File: src/rtl/elastic_exe_stage.sv
// elastic_exe_stage: N-deep elastic buffer between two pipeline stages.
// Carries DATA_W-bit packets over a send/ack handshake, duplicates copy packets
// (two output beats) and deletes terminated packets inside the stage.
// Optional feature macro: XSTG_BYPASS_EN enables a zero-latency pass-through
// when the buffer is empty and the downstream stage accepts in the same cycle.
module elastic_exe_stage #(
    parameter int DATA_W = 32,
    parameter int DEPTH  = 4,
    parameter int CNT_W  = $clog2(DEPTH + 1)
) (
    input  logic              clk,
    input  logic              rst,
    input  logic              lopen,
    input  logic              send_i,
    output logic              ack_o,
    input  logic [DATA_W-1:0] data_i,
    input  logic              cp_i,
    input  logic              term_i,
    output logic              send_o,
    input  logic              ack_i,
    output logic [DATA_W-1:0] data_o,
    output logic              cppkt_o,
    output logic              term_o,
    output logic [CNT_W-1:0]  count_o
);

    localparam int PTR_W = $clog2(DEPTH);
    localparam logic [CNT_W-1:0] FullCnt = CNT_W'(DEPTH);

    // Entry layout: {payload, copy flag}
    logic [DATA_W:0]    r_mem [DEPTH];
    logic [PTR_W-1:0]   r_wptr;
    logic [PTR_W-1:0]   r_rptr;
    logic [CNT_W-1:0]   r_count;
    logic               r_phase;   // 1 = first beat of a copy packet already delivered
    logic               r_term;

    logic               w_full;
    logic               w_empty;
    logic               w_ack;
    logic [DATA_W:0]    w_head;
    logic               w_head_cp;
    logic [DATA_W-1:0]  w_head_data;
    logic               w_bypass;
    logic               w_xfer;
    logic               w_pop;
    logic               w_push;

    assign w_full      = (r_count == FullCnt);
    assign w_empty     = (r_count == '0);
    // rst gates ack so it reads 0 while reset is held; full refuses even on a pop
    assign w_ack       = rst & lopen & ~w_full;
    assign w_head      = r_mem[r_rptr];
    assign w_head_cp   = w_head[0];
    assign w_head_data = w_head[DATA_W:1];

`ifdef XSTG_BYPASS_EN
    assign w_bypass = w_empty & send_i & w_ack & ~term_i & ~cp_i & ack_i;
`else
    assign w_bypass = 1'b0;
`endif

    assign w_xfer = ~w_empty & ack_i;
    // A copy head stays put on its first transfer and pops on the second
    assign w_pop  = w_xfer & (~w_head_cp | r_phase);
    assign w_push = send_i & w_ack & ~term_i & ~w_bypass;

    // Output decode: head entry when buffered, bypassed input otherwise, else zero
    always_comb begin
        ack_o   = w_ack;
        send_o  = ~w_empty | w_bypass;
        cppkt_o = ~w_empty & r_phase;
        term_o  = r_term;
        count_o = r_count;
        data_o  = '0;
        if (!w_empty) begin
            data_o = w_head_data;
        end else if (w_bypass) begin
            data_o = data_i;
        end
    end

    // Payload storage; contents need no reset since count gates every read
    always_ff @(posedge clk) begin
        if (w_push) begin
            r_mem[r_wptr] <= {data_i, cp_i};
        end
    end

    // Pointers, occupancy, copy phase and terminate pulse
    always_ff @(posedge clk or negedge rst) begin
        if (!rst) begin
            r_wptr  <= '0;
            r_rptr  <= '0;
            r_count <= '0;
            r_phase <= 1'b0;
            r_term  <= 1'b0;
        end else begin
            r_term <= send_i & w_ack & term_i;
            if (w_push) begin
                r_wptr <= r_wptr + 1'b1;
            end
            if (w_pop) begin
                r_rptr <= r_rptr + 1'b1;
            end
            if (w_xfer && w_head_cp) begin
                r_phase <= ~r_phase;
            end
            case ({w_push, w_pop})
                2'b10:   r_count <= r_count + CNT_W'(1);
                2'b01:   r_count <= r_count - CNT_W'(1);
                default: r_count <= r_count;
            endcase
        end
    end

endmodule

File: config.mk
export PLATFORM = asap7
export DESIGN_NAME = elastic_exe_stage
export DESIGN_NICKNAME = d
export VERILOG_FILES = /design/src/rtl/elastic_exe_stage.sv
export SDC_FILE = /design/constraint.sdc
export NUM_CORES = 1
export LEC_CHECK = 0
export BUFFER_PORTS_ARGS = -buffer_cell BUFx2_ASAP7_75t_R
export CAP_MARGIN = 20
export CORE_MARGIN = 1
export CORE_UTILIZATION = 40
export CORNER = TC
export CTS_CLUSTER_DIAMETER = 25
export DETAILED_ROUTE_END_ITERATION = 7
export SYNTH_ARGS = -nofsm -noshare
export SYNTH_HDL_FRONTEND = slang
export SYNTH_SLANG_ARGS = --single-unit
export TNS_END_PERCENT = 1
File: constraint.sdc
# times in ps, capacitances in fF
create_clock -name clk -period 657 [get_ports clk]
set_input_delay 65.7 -clock clk [delete_from_list [all_inputs] [get_ports clk]]
set_output_delay 65.7 -clock clk [all_outputs]
set_load 0.5 [all_outputs]
==> results.md, run 1 <==
- 13,700 nW/um^2 — power density normalized to cell area
- 2000 MHz — peak clock frequency supported by timing
- 107 um^2 — post-route cell area
- 0.531 — GP Congestion
- 3 — Crit path buffers/inverters
- 0.00147 W — total power consumption of the routed design
- 0 — Setup Fix Bufs, Post-CTS
- 41.9 um^2 — storage element area
- INVx1_ASAP7_75t_R — Slowest cell on crit path
- compound AO/OA/AOI/OAI gates — dominant combinational cell family by area after synthesis
- 5,782 — number of global-route vias before repair
- 0 — max-slew violations
- 433 ps — critical path arrival
- 1,167 — filler instances
- 45.8 um^2 — area used by multi-input combinational logic
- 40.4% — initial core utilization
- 135 — maximum number of pins on one net before global-route repair
- 1740 um — total wirelength of the detailed-routed design
- 101 um^2 — area post-placement
- 25.4% — fraction of the mapped netlist area in compound gates
- output port — endpoint class of the critical path
- 57 — number of placement rows
- DFFHQNx1_ASAP7_75t_R, NAND2x1_ASAP7_75t_R, NOR2x1_ASAP7_75t_R — cell types with the largest area share after synthesis
- 21.2% — area fraction in and, or, nand and nor cells after synthesis
- 0 — count of antenna diodes in the layout
- 286 ps — transition time at the pin with the least slew margin
- DFFHQNx1_ASAP7_75t_R — commonest non-fill, non-tap cell in the layout
- buffers and inverters — cell class contributing the biggest share of worst-path delay
- 116 — number of design-rule violations left by the first detailed-router iteration
- reg2out — type of the worst setup path
- finished clean — result of the run
- 0% — adder-cell share of the synthesized area
- 499 ps — clock period minus final worst setup slack
- 3.68 mV — peak ir drop on the vdd network
- 0 — final antenna-violating net count
- 43.4% — post-synthesis sequential area ratio
- 4 — H-tree lvl count
- 0 — number of endpoints failing setup at the final stage
- BUFx3, INVx1, OA211x2, OA21x2, BUFx2 — worst path cell trace
- 76.0% — final period utilization
- 1 — number of warnings printed during yosys synthesis
- 141 — count of clock tree sinks
- 6,240 — routed vias
- 307 um^2 — floorplan die area
- 0 — final routed DRC violation total
- 0.831% — XOR/XNOR share of the synthesized area
- 36 — maximum fanout count along the critical path
- 2780 um — first-pass GRT wire length
- 1.87 um — drt wl/cell
- 35.9% — ratio of cells with drive above 1 in the final layout
- 6.71 — post-DR vias/cell
- flip-flop — sort of element at the start of the critical path
- 106 ps — Max stage delay on crit path
- 17.5 um — Die Y
- 0 — cts repair resizes
- 39.9% — post-synth top area share
- 77 — Buffers on Ports
- 78 — I/O pin count
- 5.07 ps — largest clock skew in the final design
- 85.2 nW — Leakage
- 0 ps — total negative slack
- DFFHQNx1_ASAP7_75t_R — dominant cell type by area after synthesis
- 0 — overflow left after global routing
- done — CTS tree
- 743 — post-synthesis instance total
- 7.02% — overall track demand over capacity in global routing
- 930 — Cell Count, Final, Fillers Out
- 28 — count of different cell masters after synthesis
- 842 — total number of nets in the final design
- 1080 um — detailed placer's ending HPWL
- 83 ps — clock network latency to the later pin of the worst-skew pair
- 0 — count of max-cap constraint violations
- 15 ps — clock transition time at the flip-flop clock pins of the worst setup and hold paths
- 10.8% — Max-slew headroom
- 17.5 um — width of the die
- 17 — cts bufs inserted
- in2reg — type of the worst min-delay path
- BUFx4_ASAP7_75t_R — root buffer cell
- 0 — final hold viol count
- 11.4% — Area Overhead vs Synth
- 4 — number of search-and-repair iterations in the first detailed-routing pass
- 239 um^2 — Core Box Area
- 141 — post-synthesis register bit count
- 591 ps — worst path required time
- 895 — Placed Cells incl. Taps
- DFFHQNx1_ASAP7_75t_R, NAND2x1_ASAP7_75t_R, NOR2x1_ASAP7_75t_R — leading cell types in the layout, fill and taps excluded
- 8.86 ps — hold slack final
- false — setup repair after global routing missed its margin
- 0.130 um^2 — per-instance average area after synthesis
- 2 — maximum count of clock buffers along a single path
- 96.5 um^2 — total standard cell area after synthesis
-- kinds of logic (layout without fill, tap and decap cells) --
kind of cell | after synthesis | in the layout
buf+inv | 131 | 196
xor+xnor | 5 | 5
compound gates | 240 | 240
other cells | 1 | 9
simple gates | 225 | 225
flops | 141 | 141
-- layout make-up --
| class | instances | share of cell area, % |
|---|---|---|
| Inverter | 77 | 3.16 |
| Clock inverter | 4 | 0.312 |
| Clock buffer | 28 | 5.35 |
| Timing Repair Buffer | 87 | 6.11 |
| Sequential cell | 141 | 39.0 |
| Tap cell | 114 | 3.09 |
| Tie cell | 9 | 0.366 |
| Multi-Input combinational cell | 470 | 42.6 |
-- state kept, by name (all words and copies together), names as in the netlist --
register	cells
r_mem	132
r_wptr	2
r_rptr	2
r_phase	1
term_o	1
count_o	3
-- power breakdown --
part | switching (W) | total [W] | internal (W)
clock | 0.000101 | 0.000283 | 0.000182
combinational | 0.000242 | 0.000617 | 0.000375
sequential | 0.0000970 | 0.000570 | 0.000473
total | 0.000440 | 0.00147 | 0.00103
-- timing repair --
item,in CTS,in global routing
setup endpoints to repair,0,0
hold endpoints to repair,9,1
hold buffers,2,1
-- synthesized netlist by cell type, drive strengths merged --
cell,n
AND3,1
OA21,69
AND2,6
OR2,3
TIEHI,1
BUF,54
NOR2,99
DFFASRHQN,9
XNOR2,5
OR4,3
AOI221,1
DFFHQN,132
AO221,1
AO21,99
NAND2,105
OR3,3
AND4,1
AND5,3
NAND3,1
INV,77
OA211,66
OAI21,4
-- per-stage QoR --
step / setup slack, ps / utilization, %
6_report: 158 / 45.1
5_1_grt: 130 / 45.1
4_1_cts: 146 / 45.0
3_5_place_dp: 228 / 42.4
3_3_place_gp: 230 / 42.4
2_1_floorplan: 368 / -
-- path summary, 6_finish.rpt --
path	startpoint	end	slack [ps]	cells after the start
setup / recovery	r_rptr[1]	data_o[11]	158	5
hold / removal	data_i[9]	r_mem[2][10]	9	2
setup reg to reg	count_o[1]	r_mem[0][5]	225	7
hold reg to reg	r_mem[3][16]	r_mem[3][16]	65	2
max in group asynchronous	rst	r_wptr[1]	619	3
min in group asynchronous	rst	count_o[1]	17	3
-- metal layers --
| metal | global-route usage [%] | vias to the layer above | wire [um] |
|---|---|---|---|
| M3 | 13.7 | 262 | 823 |
| M1 | - | 2551 | - |
| M6 | 0 | 0 | 0 |
| M5 | 2.02 | 0 | 56 |
| M2 | 15.6 | 3367 | 701 |
| M7 | 0 | - | 0 |
| M4 | 3.10 | 60 | 159 |
(Power assumes the default switching activity.)
==> inputs of run 2 (changes only) <==
--- a/config.mk
+++ b/config.mk
@@ -5,6 +5,7 @@
 export SDC_FILE = /design/constraint.sdc
 export NUM_CORES = 1
 export LEC_CHECK = 0
+export ABC_AREA = 1
 export BUFFER_PORTS_ARGS = -buffer_cell BUFx2_ASAP7_75t_R
 export CAP_MARGIN = 20
 export CORE_MARGIN = 1
==> constraint.sdc (replaced) <==
# times in ps, capacitances in fF
create_clock -name clk -period 437 [get_ports clk]
set_input_delay 43.7 -clock clk [delete_from_list [all_inputs] [get_ports clk]]
set_output_delay 43.7 -clock clk [all_outputs]
set_load 0.5 [all_outputs]
==> results.md, run 2 <==
- 817 — post-synthesis instance total, +10%
- false — setup repair after global routing missed its margin
- NAND2x1_ASAP7_75t_R — commonest non-fill, non-tap cell in the layout
- DFFHQNx1_ASAP7_75t_R, NAND2x1_ASAP7_75t_R, AOI21x1_ASAP7_75t_R — cell types with the largest area share after synthesis
- 14.2% — Area Overhead vs Synth
- 0 — final routed DRC violation total, unchanged
- 0 — Setup Fix Bufs, Post-CTS, unchanged
- 393 ps — worst path required time, -198 ps
- r_mem — largest reg by FF count
- r_mem[1][4] — WHS Endpoint
- 6,291 — number of global-route vias before repair, +8.8%
- 4 — number of cells on the worst hold path, +2
- 92.2% — final period utilization
- 87 — number of design-rule violations left by the first detailed-router iteration, -25%
- 141 — post-synthesis register bit count, unchanged
- 83 ps — clock network latency to the later pin of the worst-skew pair, about the same
- r_mem[1][6] — end of the worst register-to-register path
- 102 um^2 — total standard cell area after synthesis, +6.0%
- 17,500 nW/um^2 — power density normalized to cell area, +28%
- 5.03 mV — peak ir drop on the vdd network, +37%
- 1 — number of warnings printed during yosys synthesis, unchanged
- 35 — maximum fanout count along the critical path, -2.8%
- 1240 um — detailed placer's ending HPWL, +14%
- 67 — maximum number of pins on one net before global-route repair, -50%
- 0 — final antenna-violating net count, unchanged
- 141 — count of clock tree sinks, unchanged
- done — CTS tree
- 846 um — WL M2, +21%
- 249 um^2 — Core Box Area, +4.6%
- 4 — H-tree lvl count, unchanged
- 58 — number of placement rows, +1.8%
- 6,593 — routed vias, +5.7%
- 78 ps — flop-to-flop setup slack, -147 ps
- 0.515 — GP Congestion, -2.9%
- 18.0 um — width of the die, +2.6%
- data_i[3] — startpoint of the most critical hold path
- 0 — cts repair resizes, unchanged
- in2reg — type of the worst min-delay path
- 0 — overflow left after global routing, unchanged
- 41.0% — post-synthesis sequential area ratio, -2.4 points
- 2 — maximum count of clock buffers along a single path, unchanged
- 25.6% — area fraction in and, or, nand and nor cells after synthesis, +4.4 points
- BUFx4_ASAP7_75t_R — root buffer cell
- 77 — Buffers on Ports, unchanged
- 18.0 um — Die Y, +2.6%
- 2480 MHz — peak clock frequency supported by timing
- 0.125 um^2 — per-instance average area after synthesis, -3.6%
- 5.34 ps — largest clock skew in the final design, +0.279 ps
- 359 ps — critical path arrival, -74 ps
- 1,340 — filler instances, +15%
- 961 — total number of nets in the final design, +14%
- 4 — number of search-and-repair iterations in the first detailed-routing pass, unchanged
- 905 um — Detail Route M3 WL, +10%
- 132 — max reg flops, unchanged
- 41.0% — initial core utilization, +0.53 points
- 6.27 — post-DR vias/cell, -6.5%
- NAND2x1_ASAP7_75t_R, DFFHQNx1_ASAP7_75t_R, AO21x1_ASAP7_75t_R — Post-synth top cells
- flip-flop — sort of element at the start of the critical path
- 0 — max-slew violations, unchanged
- 78 — I/O pin count, unchanged
- NAND2x1_ASAP7_75t_R — leading cell type by number of instances after synthesis
- 23.8% — fraction of the mapped netlist area in compound gates, -1.6 points
- 3050 um — first-pass GRT wire length, +9.7%
- 0 ps — total negative slack, unchanged
- DFFHQNx1_ASAP7_75t_R — dominant cell type by area after synthesis
- reg2out — type of the worst setup path
- 15 ps — clock transition time at the flip-flop clock pins of the worst setup and hold paths, about the same
- output port — endpoint class of the critical path
- 7.34% — overall track demand over capacity in global routing, +0.32 points
- 0.941% — XOR/XNOR share of the synthesized area, +0.11 points
- 0% — adder-cell share of the synthesized area, unchanged
- 37.6% — post-synth top area share, -2.2 points
- 0 — number of endpoints failing setup at the final stage, unchanged
- simple AND/OR/NAND/NOR gates — dominant combinational cell family by area after synthesis
- 177 ps — transition time at the pin with the least slew margin, -109 ps
- 4.92 ps — hold slack final, -3.94 ps
- 324 um^2 — floorplan die area, +5.3%
- 17 — cts bufs inserted, unchanged
- 0 — count of antenna diodes in the layout, unchanged
- finished clean — result of the run
- 1920 um — total wirelength of the detailed-routed design, +10%
- 0 — count of max-cap constraint violations, unchanged
- NAND2x1_ASAP7_75t_R, DFFHQNx1_ASAP7_75t_R, AO21x1_ASAP7_75t_R — leading cell types in the layout, fill and taps excluded
- 403 ps — clock period minus final worst setup slack
- DFFHQNx1_ASAP7_75t_R — top_reg_cell synth
- 0 — final hold viol count, unchanged
- 8 — worst reg2reg path depth, +1
- 19.6% — ratio of cells with drive above 1 in the final layout, -16 points
- count_o[0] — source of the worst register-to-register timing path
- 24 — count of different cell masters after synthesis, -14%
- 125 um — Routed M4 length, -21%
- 96.0 nW — Leakage, +13%
- 44.8% — Max-slew headroom, +34 points
- 6.38% — Async SR Flop Fraction, unchanged
- 1.82 um — drt wl/cell, -2.6%
## run 2: metrics by stage
stage	power (W)	instances	instance area, um^2	util [%]	setup WS (ps)
3_5_place_dp	0.00166	981	108	43.4	79.0
4_1_cts	0.00207	1051	117	46.8	29.4
6_report	0.00205	1051	117	46.8	34.3
2_1_floorplan	0.00147	825	103	-	135
3_3_place_gp	0.00165	981	108	43.4	86.0
5_1_grt	0.00213	1051	117	46.8	15.5
## run 2: area by class of cell
class	count	area, um^2	area share [%]
multi-input combinational	540	51.5	44.1
tap	116	3.38	2.90
clock buffer	27	5.31	4.55
clock inverter	5	0.423	0.362
inverter	80	3.54	3.04
sequential	141	41.9	35.9
timing repair buffer	133	10.2	8.78
tie	9	0.394	0.337
## run 2: critical path, stage by stage, from the launching register on
cell	delay, ps
DFFASRHQNx1_ASAP7_75t_R	58
BUFx6f_ASAP7_75t_R	37
INVx1_ASAP7_75t_R	23
BUFx3_ASAP7_75t_R	53
AO21x1_ASAP7_75t_R	34
AO21x1_ASAP7_75t_R	25
AOI21x1_ASAP7_75t_R	15
BUFx2_ASAP7_75t_R	24
## run 2: metal layers
| metal | GRT usage, % | share of wire (%) |
|---|---|---|
| M4 | 2.32 | 6.5 |
| M7 | 0 | 0 |
| M5 | 1.51 | 2.0 |
| M3 | 14.5 | 47 |
| M6 | 0 | 0 |
| M2 | 17.6 | 44 |
## run 2: what timing repair did
action,in CTS,in global routing
setup endpoints to repair,0,0
hold buffers,38,0
endpoints found under the hold margin,142,0
## run 2: how the worst max path moves through the flow
| stage | from | end | slack (ps) | cells past startpoint |
|---|---|---|---|---|
| floorplan | count_o[1] | r_mem[0][10] | 135 | 10 |
| global placement | count_o[0] | r_mem[1][29] | 86 | 8 |
| detailed placement | count_o[0] | r_mem[1][7] | 79 | 8 |
| CTS | r_rptr[0] | data_o[0] | 29 | 7 |
| global route | r_rptr[0] | data_o[30] | 15 | 7 |
| finish | r_rptr[0] | data_o[30] | 34 | 7 |
## run 2: kinds of logic after synthesis
kind of cell	after synthesis
DFF	141
AOI/OAI and AO/OA	241
and+or+nand+nor	293
other	1
buffers and inverters	135
xor gates and xnor gates	6
## run 2: where the power goes
part / internal, W / switching, W / total [W]
clock network: 0.000253 / 0.000156 / 0.000409
logic: 0.000415 / 0.000428 / 0.000842
registers: 0.000683 / 0.000111 / 0.000794
